File: src/rtl/codec_pkg.sv
// Shared constants and types for the codec serial front end.
// Pure declarations: no latency, no backpressure.
package codec_pkg;

  localparam int CNT_W    = 10;
  localparam int SAMPLE_W = 16;
  localparam int FRAME_W  = 2 * SAMPLE_W;

  localparam logic [CNT_W-1:0] CNT_RST   = 10'h200;
  localparam logic [CNT_W-1:0] VALID_CNT = 10'h3F0;
  localparam logic [CNT_W-1:0] LOAD_CNT  = 10'h3FF;

  localparam logic [4:0] RX_SAMPLE_PH = 5'h0F;
  localparam logic [4:0] TX_SHIFT_PH  = 5'h1F;

  // HOLD keeps the codec in reset and the receiver unprimed until the first frame wrap
  typedef enum logic {
    ST_HOLD = 1'b0,
    ST_RUN  = 1'b1
  } link_st_t;

endpackage

File: src/rtl/codec_if.sv
// Codec pins plus the parallel sample bus toward the equalizer datapath.
// Wires only: no latency, no backpressure.
interface codec_if;
  import codec_pkg::*;

  logic                MCLK;
  logic                SCL;
  logic                LRCLK;
  logic                RSTn;
  logic                SDin;
  logic                SDout;
  logic [SAMPLE_W-1:0] lft_in;
  logic [SAMPLE_W-1:0] rht_in;
  logic                valid;
  logic [SAMPLE_W-1:0] lft_out;
  logic [SAMPLE_W-1:0] rht_out;

  modport master (
    output MCLK, SCL, LRCLK, RSTn, SDin, lft_in, rht_in, valid,
    input  SDout, lft_out, rht_out
  );

  modport slave (
    input  MCLK, SCL, LRCLK, RSTn, SDin, lft_in, rht_in, valid,
    output SDout, lft_out, rht_out
  );

endinterface

File: src/rtl/codec_shreg.sv
// 32-bit shift register, parallel load over MSB-first shift; serial out is q[31].
// One clk per load/shift, no backpressure.
module codec_shreg
  import codec_pkg::*;
(
  input  logic               clk,
  input  logic               rst_n,
  input  logic               ld,
  input  logic [FRAME_W-1:0] ld_dat,
  input  logic               shift,
  input  logic               sin,
  output logic [FRAME_W-1:0] q
);

  always_ff @(posedge clk or negedge rst_n) begin
    if (!rst_n) begin
      q <= '0;
    end else if (ld) begin
      q <= ld_dat;
    end else if (shift) begin
      q <= {q[FRAME_W-2:0], sin};
    end
  end

endmodule

File: src/rtl/codec_intf.sv
// Codec clock/reset generation, SDout deserializer and SDin serializer off one frame counter.
// ADC data + valid 2 clks after last right bit; DAC frame one frame after load; no backpressure.
module codec_intf
  import codec_pkg::*;
(
  input  logic    clk,
  input  logic    RST_n,
  codec_if.master bus
);

  logic [CNT_W-1:0]   cnt;
  link_st_t           state_q;
  link_st_t           state_d;
  logic               primed;
  logic               rx_shift;
  logic               tx_shift;
  logic               tx_load;
  logic [FRAME_W-1:0] rx_sr;
  logic [FRAME_W-1:0] tx_sr;
  logic [FRAME_W-1:0] tx_ld_dat;
  logic               tx_msb;
  logic [FRAME_W-2:0] tx_unused;
  logic [SAMPLE_W-1:0] lft_q;
  logic [SAMPLE_W-1:0] rht_q;
  logic               valid_q;

  // All codec clocks are counter bits, so they come straight off flops
  always_ff @(posedge clk or negedge RST_n) begin
    if (!RST_n) begin
      cnt <= CNT_RST;
    end else begin
      cnt <= cnt + 1'b1;
    end
  end

  always_ff @(posedge clk or negedge RST_n) begin
    if (!RST_n) begin
      state_q <= ST_HOLD;
    end else begin
      state_q <= state_d;
    end
  end

  always_comb begin
    state_d = state_q;
    case (state_q)
      ST_HOLD: if (cnt == LOAD_CNT) state_d = ST_RUN;
      ST_RUN:  state_d = ST_RUN;
    endcase
  end

  // The first frame after reset starts mid-stream; priming on the wrap discards it
  assign primed = (state_q == ST_RUN);

  assign rx_shift  = (cnt[4:0] == RX_SAMPLE_PH);
  assign tx_shift  = (cnt[4:0] == TX_SHIFT_PH);
  assign tx_load   = (cnt == LOAD_CNT);
  assign tx_ld_dat = {bus.lft_out, bus.rht_out};

  codec_shreg u_rx (
    .clk    (clk),
    .rst_n  (RST_n),
    .ld     (1'b0),
    .ld_dat ({FRAME_W{1'b0}}),
    .shift  (rx_shift),
    .sin    (bus.SDout),
    .q      (rx_sr)
  );

  codec_shreg u_tx (
    .clk    (clk),
    .rst_n  (RST_n),
    .ld     (tx_load),
    .ld_dat (tx_ld_dat),
    .shift  (tx_shift),
    .sin    (1'b0),
    .q      (tx_sr)
  );

  assign {tx_msb, tx_unused} = tx_sr;

  always_ff @(posedge clk or negedge RST_n) begin
    if (!RST_n) begin
      lft_q   <= '0;
      rht_q   <= '0;
      valid_q <= 1'b0;
    end else begin
      valid_q <= 1'b0;
      if ((cnt == VALID_CNT) && primed) begin
        lft_q   <= rx_sr[FRAME_W-1:SAMPLE_W];
        rht_q   <= rx_sr[SAMPLE_W-1:0];
        valid_q <= 1'b1;
      end
    end
  end

  assign bus.MCLK   = cnt[1];
  assign bus.SCL    = cnt[4];
  assign bus.LRCLK  = cnt[9];
  assign bus.RSTn   = primed;
  assign bus.SDin   = tx_msb;
  assign bus.lft_in = lft_q;
  assign bus.rht_in = rht_q;
  assign bus.valid  = valid_q;

endmodule

File: src/flat_wrapper.sv
// flat-port wrapper written by rule: the top's interface ports become plain ports
module codec_intf_flat import codec_pkg::*;
  (clk, RST_n, bus_MCLK, bus_SCL, bus_LRCLK, bus_RSTn, bus_SDin, bus_lft_in, bus_rht_in, bus_valid, bus_SDout, bus_lft_out, bus_rht_out);
  codec_if bus_i ();
  input  logic clk;
  input  logic RST_n;
  output wire logic [$bits(bus_i.MCLK)-1:0] bus_MCLK;
  output wire logic [$bits(bus_i.SCL)-1:0] bus_SCL;
  output wire logic [$bits(bus_i.LRCLK)-1:0] bus_LRCLK;
  output wire logic [$bits(bus_i.RSTn)-1:0] bus_RSTn;
  output wire logic [$bits(bus_i.SDin)-1:0] bus_SDin;
  output wire logic [$bits(bus_i.lft_in)-1:0] bus_lft_in;
  output wire logic [$bits(bus_i.rht_in)-1:0] bus_rht_in;
  output wire logic [$bits(bus_i.valid)-1:0] bus_valid;
  input wire logic [$bits(bus_i.SDout)-1:0] bus_SDout;
  input wire logic [$bits(bus_i.lft_out)-1:0] bus_lft_out;
  input wire logic [$bits(bus_i.rht_out)-1:0] bus_rht_out;
  assign bus_MCLK = bus_i.MCLK;
  assign bus_SCL = bus_i.SCL;
  assign bus_LRCLK = bus_i.LRCLK;
  assign bus_RSTn = bus_i.RSTn;
  assign bus_SDin = bus_i.SDin;
  assign bus_lft_in = bus_i.lft_in;
  assign bus_rht_in = bus_i.rht_in;
  assign bus_valid = bus_i.valid;
  assign bus_i.SDout = bus_SDout;
  assign bus_i.lft_out = bus_lft_out;
  assign bus_i.rht_out = bus_rht_out;
  codec_intf u_core (.clk(clk), .RST_n(RST_n), .bus(bus_i));
endmodule
File: config.mk
export PLATFORM = asap7
export DESIGN_NAME = codec_intf_flat
export DESIGN_NICKNAME = d
export VERILOG_FILES = /design/src/rtl/codec_pkg.sv /design/src/rtl/codec_if.sv /design/src/rtl/codec_shreg.sv /design/src/rtl/codec_intf.sv /design/src/flat_wrapper.sv
export SDC_FILE = /design/constraint.sdc
export NUM_CORES = 1
export LEC_CHECK = 0
export BUFFER_PORTS_ARGS = -buffer_cell BUFx2_ASAP7_75t_R
export CAP_MARGIN = 20
export CORE_MARGIN = 3
export CORE_UTILIZATION = 33
export CORNER = BC
export CTS_BUF_LIST = BUFx16f_ASAP7_75t_R
export DETAILED_ROUTE_END_ITERATION = 16
export PLACE_DENSITY = 0.58
export SLEW_MARGIN = 5
export SYNTH_ARGS = -nofsm -noshare
export SYNTH_HDL_FRONTEND = slang
export SYNTH_SLANG_ARGS = --single-unit
File: constraint.sdc
# times in ps, capacitances in fF
create_clock -name clk -period 318 [get_ports clk]
set_input_delay 63.6 -clock clk [delete_from_list [all_inputs] [get_ports clk]]
set_output_delay 63.6 -clock clk [all_outputs]
set_load 3 [all_outputs]
* Word-level counts from Yosys, hierarchy flattened
Cells that the tools add are included.
** Word-level totals
- Bits in registers :: 108
- Input port bits :: 35
- Output and inout bits :: 38
- Logic and storage cells :: 20
** Cells by class
- Add/sub/neg operators :: 1
- Equality and inequality tests :: 4
- Muxes and demuxes :: 5
- Bitwise gates (word level) :: 1
- Reductions and logical operators :: 2
** Operators by type and width (number)
- 32-bit two-way mux :: 2
- 10-bit == test (second input constant) :: 2
- 10-bit by 1-bit adder with 10-bit output (second input constant) :: 1
- 5-bit by 4-bit == test with 1-bit output (second input constant) :: 1
- 5-bit == test (second input constant) :: 1
- 1-bit two-way mux :: 2
- 1-bit one-hot mux with 2 select lines :: 1
- 2-bit nonzero test :: 1
- 1-bit logical AND :: 1
- 1-bit NOT :: 1

* Longest topological paths before layout
Gate-level depths: netlist of run 1.
- Depth in word-level cells :: 3
- Depth in mapped cells :: 7
- Gate-level depth less buffers :: 3

* By module
A second synthesis of run 1 with hierarchy kept.
** Unflattened totals
- Cell total of the unflattened synthesis :: 534
- Area total of the unflattened synthesis :: 78.193 um^2
** Modules (own cells, without submodules)
- codec_shreg :: times used 2, cells an instance 176, area an instance 25.194 um^2, sequential area each 12.131 um^2
- codec_intf :: times used 1, cells an instance 182, area an instance 27.804 um^2, sequential area each 16.680 um^2

* Least setup slack after synthesis of run 1
No wires, ideal clock.
- Path type :: flip-flop to flip-flop
- Start point :: register u_core.cnt[0]
- End point :: register u_core.cnt[8]
- Setup time :: 14.7 ps
- Data arrival time :: 181.2 ps
- Slack :: 122.2 ps
- Cell stages (with the launch flop) :: 7
- Path buffers :: 3
- Period minus slack after synthesis :: 195.8 ps
- Cell sequence :: DFFASRHQNx1 BUFx3 OR5x1 BUFx3 BUFx3 OR4x1 XOR2x2
** Between the ends
- Cells in the longest elaborated chain, start to end :: 1
** Ends and longest elaborated chain
- start: declaration :: line codec_intf.sv:11 : logic [CNT_W-1:0] cnt;
- start signal: assignment :: line codec_intf.sv:32 : cnt <= cnt + 1'b1;
- 10-bit by 1-bit adder with 10-bit output :: line codec_intf.sv:32
No other way between the ends.
A chain may end at the register's enable or synchronous reset.

* Worst setup path after layout of run 1
- Start point :: register u_core.cnt[1]
- End point :: register u_core.u_tx.q[14]
** Between the ends
- Cells in the longest elaborated chain, start to end :: 2
- Elaborated cells between the ends (all ways) :: 4
- Classes of those cells :: eq/ne: 2; mux: 1; reduce/logical: 1
** Ends and longest elaborated chain
- 10-bit == test / 5-bit == test (equally long branches) :: line codec_intf.sv:57, codec_intf.sv:56
- 32-bit two-way mux / 2-bit nonzero test (equally long branches)
- end signal: assignment :: line codec_shreg.sv:19 : q <= ld_dat;
- end signal: assignment :: line codec_shreg.sv:21 : q <= {q[FRAME_W-2:0], sin};
- end: declaration :: line codec_shreg.sv:12 : output logic [FRAME_W-1:0] q
Parallel ways exist; a longest one is shown, timed or not.

==> reports/results.txt, run 1 <==
GP Congestion: 0.509
Combinational power share: 4.2%
Vias per cell: 6.57
Fin nets: 737
Routed WL per cell: 2.10 um
Top cells by count, synth: DFFASRHQNx1 (108), INVx1 (103), OA21x2 (65)
Via count: 5378
P_sw: 262 uW
Clock Latency Late Sink: 40 ps
Tcrit/Tclk final: 80.6%
Dpl ws: 72.5 ps
CP cell instances: OR5x2, BUFx6f, OR4x1, OA211x2
Total Power: 834 uW
Internal power: 573 uW
Final wirelength: 1.72 mm
Outcome: finished clean
Largest net degree at the start of global routing: 35
Synth cell types: 22
Die Wd: 21.4 um
Peak supply drop: 4440 uV
Min Tclk post-route: 256 ps
Synthesized area: 78.4 um^2
Final worst slack: 61.8 ps
Worst setup EP type: register
H-tree depth: 3
Synth top area cells: DFFASRHQNx1 (52%), OA21x2 (8.5%), INVx1 (5.7%)
Max incr delay on CP: 76 ps
Post-Route Skew: 3.48 ps
Clk pwr share: 61.8%
I/O Pins: 73
Sequential Power Share: 33.9%
Sequential share of the synthesized area: 52.2%
# rows: 56
Setup Crit Path Kind: reg -> reg
Total Routing Usage GR: 4.52%
Number of buffers created by CTS: 9
Number of global-route vias before repair: 4872
Die area: 459 um^2
Post-CTS Setup Bufs: 0
Pre-Repair DR Iteration Count: 4
Initial Util: 33.7%
Slew Viols, Final: 0
Post-Synthesis Cells: 546
Post-Layout Cell Count: 819
Maxcap violations: 0
Net Sw Frac: 31.4%
Hold Fails Final Rpt: 0
TritonCTS clock tree: done
Die H: 21.4 um
Register bit total from synthesis: 108
Port Buffers: 72
Share of post-route cells with drive strength above 1: 34.2%
Hold Crit Class: in -> async
Setup violators final: 0
CTS Sinks: 108
Measured slew at the worst slew-check pin: 163 ps
DRC: 0
DP Cell Count: 803
CTS Hold Buffers Added: 0
Layout area overhead: 19.4%
Yosys Warn Count: 1
Antenna fix cells: 0
WP buf/inv: 1
First-pass GRT wire length: 2.70 mm
Clock buffer depth: 2
CP max-delay cell: OR5x2
Post-CTS Resized: 0
RSZ-0062 raised after global routing: no
Synth area leader: DFFASRHQNx1
Crit path required time: 351 ps
Synth Flop Type: DFFASRHQNx1
Crit start category: register
Async SR Flop Fraction: 100%
Max Freq: 3900 MHz
Most common cell in the netlist: DFFASRHQNx1
1st-iter DRT viols: 150
Setup TNS: 0 ps
Power Dens Cells: 8910 nW/um^2
Synth top area share: 52.2%
GRT Residual Overflow: 0
Syn avg cell area: 0.144 um^2
Crit Path Max Fanout: 31
Reg clk slew, reported paths: 12 ps
CP arrival: 289 ps
Leak: 0.0480 uW
Dpl hpwl: 1.15 mm
CTS Root Cell: BUFx16f
Worst slew margin relative to its limit: 49.0%
Critical path's top delay family: simple AND/OR/NAND/NOR gates
Core box area: 233 um^2
Antenna viol nets, final: 0
[layer usage]
metal	GRT usage, %	routed length (um)	vias up
M1	-	-	2034
M2	10.1	663	3028
M3	8.71	834	275
M4	2.25	180	41
M5	1.04	42	0
M6	0	0	0
M7	0	0	-
[worst register-to-register path, stage delays in order, from the launching register on]
cell	delay [ps]
DFFASRHQNx1	64
OR5x2	77
BUFx6f	50
OR4x1	33
OA211x2	27
[worst paths after layout]
| kind | from | endpoint | slack (ps) | depth (start not counted) |
|---|---|---|---|---|
| max in group asynchronous | RST_n | u_core.u_tx.q[24] | 200 | 2 |
| hold / removal | RST_n | u_core.bus.rht_in[2] | 39 | 1 |
| min in group clk | u_core.bus.rht_in[2] | u_core.bus.rht_in[2] | 49 | 2 |
| setup reg to reg | u_core.cnt[1] | u_core.u_tx.q[14] | 62 | 4 |
| hold reg to reg | u_core.bus.rht_in[2] | u_core.bus.rht_in[2] | 49 | 2 |
| setup / recovery | u_core.cnt[1] | u_core.u_tx.q[14] | 62 | 4 |
[cell usage in the layout (no fill, tap or decap), drive strengths merged]
cell	n
DFFASRHQN	108
OAI21	2
TIEHI	108
XOR2	5
NOR3	2
OR3	34
OR2	33
INV	106
BUF	97
NAND2	33
AND2	2
XNOR2	1
AND5	2
OR5	34
AO22	1
NOR2	5
CKINVDC	4
OA211	31
AND4	1
OR4	33
OA21	65
[power groups by stage]
stage / Clock [uW] / Combinational (uW) / Sequential (uW)
floorplan: 0 / 12.9 / 290
global placement: 0 / 34.8 / 290
detailed placement: 0 / 34.8 / 290
CTS: 524 / 34.9 / 284
global route: 537 / 38.1 / 283
finish: 516 / 35.1 / 283
[layout make-up]
type                            instances  area, um^2
Clock buffer                            9        2.89
Timing Repair Buffer                   88        6.77
Clock inverter                          7        1.65
Multi-Input combinational cell        284        28.9
Fill cell                            1120         139
Inverter                              103        4.51
Tap cell                              112        3.27
Tie cell                              108        4.72
Sequential cell                       108        40.9
[per-stage QoR]
| step | area, um^2 | hold slack (ps) | util (%) |
|---|---|---|---|
| after floorplan | 83.1 | 28.8 | - |
| after global placement | 89.1 | 48.6 | 38.3 |
| after detailed placement | 89.1 | 48.6 | 38.3 |
| after CTS | 93.7 | 42.9 | 40.3 |
| after global routing | 93.7 | 40.8 | 40.3 |
| final | 93.7 | 39.5 | 40.3 |
[flip-flops by register name, indices dropped and copies added (netlist names)]
register	flops
u_core.bus.lft_in	16
u_core.bus.rht_in	16
u_core.cnt	10
u_core.bus.RSTn	1
u_core.u_tx.q	32
u_core.u_rx.q	32
u_core.bus.valid	1
[cell families after synthesis]
kind of cell,count (synthesis),synth area share [%]
compound gates,99,13.5
buf+inv,153,10.9
flops,108,52.2
simple gates,179,22.1
xor+xnor,6,1.23
other cells,1,0.0558
Power figures use the tool's default switching activity.
==> inputs of run 2 (changes only) <==
--- a/config.mk
+++ b/config.mk
@@ -5,6 +5,7 @@
 export SDC_FILE = /design/constraint.sdc
 export NUM_CORES = 1
 export LEC_CHECK = 0
+export ABC_AREA = 1
 export BUFFER_PORTS_ARGS = -buffer_cell BUFx2_ASAP7_75t_R
 export CAP_MARGIN = 20
 export CORE_MARGIN = 3
@@ -12,7 +13,7 @@
 export CORNER = BC
 export CTS_BUF_LIST = BUFx16f_ASAP7_75t_R
 export DETAILED_ROUTE_END_ITERATION = 16
-export PLACE_DENSITY = 0.58
+export PLACE_DENSITY = 0.6
 export SLEW_MARGIN = 5
 export SYNTH_ARGS = -nofsm -noshare
 export SYNTH_HDL_FRONTEND = slang
==> constraint.sdc (replaced) <==
# times in ps, capacitances in fF
create_clock -name clk -period 210 [get_ports clk]
set_input_delay 42 -clock clk [delete_from_list [all_inputs] [get_ports clk]]
set_output_delay 42 -clock clk [all_outputs]
set_load 3 [all_outputs]
==> run 2 against run 1 <==
Compared with the run above:
- critical path type unchanged
- non-clock buffer count increased by 7
- power is 59% higher
- sequential share of layout area down 1.9 points
- clock power increased by 49%
- die area grew 1.0%
- core utilization increased by 1.5 points
- flip-flop and latch count stayed put
- largest cell class unchanged
- via count shrank 12%
==> reports/results.txt, run 2 <==
Crit Path Max Fanout: 20
Sequential share of the synthesized area: 51.5%
Total Routing Usage GR: 3.98%
Antenna viol nets, final: 0
Setup TNS: 0 ps
Maxcap violations: 0
Fill cells: 1196
CP Launch Point: u_core.cnt[6]
TritonCTS clock tree: done
1st-iter DRT viols: 74
Synthesized area: 79.5 um^2
Clock Latency Late Sink: 39 ps
# rows: 56
Layout Utilization: 41.8%
First-pass GRT wire length: 2.37 mm
Port Buffers: 72
Routed WL per cell: 1.69 um
Flop-to-flop setup slack: 13 ps
Via count: 4746
Critical path's top delay family: simple AND/OR/NAND/NOR gates
Max Freq: 5080 MHz
Post-Route Skew: 3.61 ps
I/O Pins: 73
Final worst slack: 13.0 ps
WHS: 11.9 ps
Reg clk slew, reported paths: 13 ps
Most common cell after layout, fill and taps aside: NOR2x1
WL M2: 611 um
Max incr delay on CP: 46 ps
Crit start category: register
Register bit total from synthesis: 108
Leak: 0.0487 uW
M4 WL: 161 um
Power Dens Cells: 13500 nW/um^2
Initial Util: 33.9%
Synth cell types: 23
CP max-delay cell: DFFASRHQNx1
FF-to-FF Start: u_core.cnt[6]
DRC: 0
CTS Root Cell: BUFx16f
Die area: 463 um^2
Tcrit/Tclk final: 93.8%
Worst slew margin relative to its limit: 74.3%
H-tree depth: 3
CTS Sinks: 108
Most common cell in the netlist: NOR2x1
CP cell instances: NOR2x1, NAND2x2, NOR2x1, NAND3x2, BUFx6f, NOR2x1, NOR2x1
Wire length on M3: 643 um
Hold Fails Final Rpt: 0
Core box area: 234 um^2
Worst setup EP type: register
GR Util M4: 2.36%
Pre-Repair DR Iteration Count: 4
Number of buffers created by CTS: 9
Most frequent cells in the layout: NOR2x1 (135), INVx1 (108), DFFASRHQNx1 (108), TIEHIx1 (108), BUFx2 (72)
Slew Viols, Final: 0
Synth top area share: 51.5%
CP arrival: 221 ps
Synth top area cells: DFFASRHQNx1 (51%), NOR2x1 (15%), OAI21x1 (9.1%)
Die H: 21.5 um
GP Congestion: 0.517
Dpl ws: 7.76 ps
Measured slew at the worst slew-check pin: 82.2 ps
Syn avg cell area: 0.141 um^2
Antenna fix cells: 0
Share of post-route cells with drive strength above 1: 21.3%
Synth Flop Type: DFFASRHQNx1
RSZ-0062 raised after global routing: no
Dpl hpwl: 1.10 mm
Critical R2R Capture: u_core.bus.lft_in[11]
Biggest regs: u_core.u_rx.q x32, u_core.u_tx.q x32
Layout area overhead: 23.0%
Most frequent CP cell: NOR2x1
Setup violators final: 0
Clock buffer depth: 2
Hold Crit Class: in -> async
Reg2Reg Depth: 7
Top cells by count, synth: NOR2x1 (135), DFFASRHQNx1 (108), INVx1 (108)
M2 Use GR: 9.10%
Min Tclk post-route: 197 ps
Die Wd: 21.5 um
Busiest grt layer: M2
Synth area leader: DFFASRHQNx1
Total Power: 1330 uW
Largest net degree at the start of global routing: 49
Post-CTS Resized: 0
Post-Synthesis Cells: 564
Async SR Flop Fraction: 100%
GRT Residual Overflow: 0
Yosys Warn Count: 1
Vias per cell: 5.47
Peak supply drop: 5850 uV
Final wirelength: 1.47 mm
Outcome: finished clean
Fin nets: 785
Crit path required time: 234 ps
Grt M3 use: 6.97%
Number of global-route vias before repair: 4478
WP buf/inv: 1
Setup Crit Path Kind: reg -> reg
## run 2: cell count changes after synthesis, sizes merged, moves of 5 or more
cell and change:
BUF -23, OR3 -34, OA21 -33, OAI21 +60, INV +7, OA211 -31
NOR2 +134, OR5 -34, AO21 +34, OR4 -33, OR2 -33, NAND2 +5
## run 2: worst register-to-register path: cells and delay by family, from the launching register on
family	cells	stage delay (ps)
buf+inv	1	27
flops	1	46
simple gates	6	110
## run 2: kinds of logic (layout without fill, tap and decap cells)
| group | Yosys count | count (layout) | synth area share [%] |
|---|---|---|---|
| buf+inv | 137 | 221 | 9.16 |
| xor+xnor | 6 | 6 | 1.21 |
| compound gates | 129 | 129 | 17.1 |
| other cells | 1 | 108 | 0.0550 |
| simple gates | 183 | 183 | 21.0 |
| flops | 108 | 108 | 51.5 |
## run 2: timing repair
item	4_1_cts	5_1_grt
endpoints found under the setup margin	0	18
setup buffers	0	2
hold buffers	0	0
## run 2: worst max path at each step
| stage | end | cells past startpoint | slack [ps] |
|---|---|---|---|
| after floorplan | u_core.u_tx.q[10] | 7 | 25 |
| after global placement | u_core.u_tx.q[4] | 7 | 11 |
| after detailed placement | u_core.u_tx.q[8] | 7 | 8 |
| after CTS | u_core.u_tx.q[8] | 7 | 6 |
| after global routing | u_core.bus.lft_in[15] | 7 | 4 |
| final | u_core.bus.lft_in[11] | 7 | 13 |
## run 2: power by group
| part | switching, uW | total, uW | internal, uW |
|---|---|---|---|
| clock | 349 | 770 | 421 |
| combinational | 40.5 | 57.6 | 17.1 |
| sequential | 0.529 | 498 | 498 |
| total | 390 | 1330 | 936 |
## run 2: layer usage
layer | up-vias | part of all wire, %
M1 | 1955 | -
M2 | 2590 | 42
M3 | 157 | 44
M4 | 44 | 11
M5 | 0 | 3.5
M6 | 0 | 0
M7 | - | 0
## run 2: metrics by stage
step           std cells  area, um^2
4_1_cts              865        97.7
6_report             867        97.9
3_3_place_gp         849        93.0
5_1_grt              867        97.9
2_1_floorplan        671        84.2
3_5_place_dp         849        93.0
## run 2: cell type report
class	count	area [um^2]	area share, %
clock inverters	7	1.85	1.89
multi-input cells	318	31.3	32.0
flip-flops and latches	108	40.9	41.8
inverters	110	4.86	4.96
tie cells	108	4.72	4.83
repair buffers	95	8.08	8.25
well taps	112	3.27	3.34
clock buffers	9	2.89	2.95
==> inputs of run 3 (changes only) <==
--- a/config.mk
+++ b/config.mk
@@ -13,6 +13,8 @@
 export CORNER = BC
 export CTS_BUF_LIST = BUFx16f_ASAP7_75t_R
 export DETAILED_ROUTE_END_ITERATION = 16
+export GPL_TIMING_DRIVEN = 0
+export MAX_ROUTING_LAYER = M5
 export PLACE_DENSITY = 0.6
 export SLEW_MARGIN = 5
 export SYNTH_ARGS = -nofsm -noshare
==> run 3 against run 2 <==
Compared with the run above:
- sequential share of layout area fell by 0.093 points
- worst hold slack got worse by 7.3 ps
- non-clock buffer count up 14
- die area stayed put
- cell count grew 1.6%
- sequential power barely moved
- first-iteration DRC count is 62% higher
- largest power group unchanged
==> reports/results.txt, run 3 (same netlist as run 2, synthesis figures left out) <==
Outcome: finished clean
H-tree depth: 3
Final Cell Area: 98.1 um^2
Critical path's top delay family: simple AND/OR/NAND/NOR gates
Post-CTS Setup Bufs: 0
Vias per cell: 5.49
Post-Route Skew: 3.43 ps
Crit start category: register
WHS: 4.62 ps
Peak supply drop: 7070 uV
GR Util M4: 2.37%
Measured slew at the worst slew-check pin: 66.1 ps
Layout area overhead: 23.3%
Initial Util: 33.9%
Slew Viols, Final: 0
Reg clk slew, reported paths: 15 ps
RSZ-0062 raised after global routing: no
Antenna fix cells: 0
Setup violators final: 0
Routed WL per cell: 1.66 um
Total Routing Usage GR: 5.10%
CP cell instances: NOR2x2, NAND2x2, NOR2x2, NAND2x2, BUFx6f, NOR2x1, OAI21x1
Tcrit/Tclk final: 94.8%
Hold Crit Class: in -> async
WP buf/inv: 1
Die Wd: 21.5 um
DRC: 0
DP Cell Count: 857
Port Buffers: 72
Share of post-route cells with drive strength above 1: 22.6%
Dpl hpwl: 1.12 mm
Worst setup EP type: register
M2 Use GR: 8.78%
Area of the multi-input gates: 31.3 um^2
CP max-delay cell: DFFASRHQNx1
Number of global-route vias before repair: 4586
Clock buffer depth: 2
Max incr delay on CP: 51 ps
Number of buffers created by CTS: 9
Busiest grt layer: M2
1st-iter DRT viols: 120
Crit path required time: 233 ps
# rows: 56
Hold Fails Final Rpt: 0
I/O Pins: 73
Maxcap violations: 0
Total Power: 1300 uW
Min Tclk post-route: 199 ps
Setup Crit Path Kind: reg -> reg
Largest net degree at the start of global routing: 45
GP Congestion: 0.540
CTS Root Cell: BUFx16f
Die area: 463 um^2
Pre-Repair DR Iteration Count: 4
CTS Sinks: 108
GRT Residual Overflow: 0
Post-CTS Resized: 0
Worst slew margin relative to its limit: 79.3%
Die H: 21.5 um
Most common cell after layout, fill and taps aside: NOR2x1
Area after DPL: 93.4 um^2
Final wirelength: 1.46 mm
Max Freq: 5020 MHz
Fin nets: 799
Crit Path Max Fanout: 10
Register area: 40.9 um^2
Via count: 4841
Core box area: 234 um^2
Power Dens Cells: 13300 nW/um^2
Grt M3 use: 6.95%
Clock Latency Late Sink: 39 ps
Fill cells: 1205
CTS Hold Buffers Added: 0
Biggest regs: u_core.u_rx.q x32, u_core.u_tx.q x32
TritonCTS clock tree: done
First-pass GRT wire length: 2.34 mm
Post-Layout Cell Count: 881
CP arrival: 222 ps
Leak: 0.0495 uW
Antenna viol nets, final: 0
Most frequent cells in the layout: NOR2x1 (135), INVx1 (109), DFFASRHQNx1 (108), TIEHIx1 (108), BUFx2 (84)
Layout Utilization: 41.9%
## run 3: cell types whose count changed in the layout (fill, tap and decap cells not counted), sizes merged
cell	delta
BUF	+14
CKINVDC	-3
INV	+3
## run 3: final cells by class
type / instances / share of cell area, %
Tap cell: 112 / 3.33
Inverter: 110 / 4.95
Tie cell: 108 / 4.82
Multi-Input combinational cell: 318 / 31.9
Clock inverter: 7 / 1.13
Sequential cell: 108 / 41.7
Buffer: 27 / 2.48
Clock buffer: 9 / 2.94
Timing Repair Buffer: 82 / 6.73
## run 3: path summary, 6_finish.rpt
kind / from / end / slack, ps / depth (start not counted)
setup / recovery: u_core.cnt[0] / u_core.u_tx.q[29] / 11 / 7
hold / removal: RST_n / u_core.bus.lft_in[8] / 5 / 1
setup reg to reg: u_core.cnt[0] / u_core.u_tx.q[29] / 11 / 7
hold reg to reg: u_core.cnt[0] / u_core.cnt[0] / 36 / 0
max in group asynchronous: RST_n / u_core.cnt[9] / 130 / 2
min in group clk: bus_rht_out[0] / u_core.u_tx.q[0] / 15 / 2
## run 3: power by group
part / internal, uW / switching, uW / leakage [uW]
Clock: 415 / 333 / 0.00347
Combinational: 17.0 / 40.2 / 0.0342
Sequential: 498 / 0.595 / 0.0118
Total: 929 / 374 / 0.0495
## run 3: stage by stage
step | TNS (ps) | setup slack [ps]
global placement | -32.8 | -32.8
finish | 0 | 10.9
CTS | 0 | 6.14
floorplan | 0 | 24.7
detailed placement | 0 | 8.71
global route | 0 | 1.09
## run 3: per-layer routing
layer | vias to the layer above | wire length, um
M1 | 1983 | -
M2 | 2661 | 612
M3 | 157 | 639
M4 | 40 | 158
M5 | 0 | 50
M6 | 0 | 0
M7 | - | 0
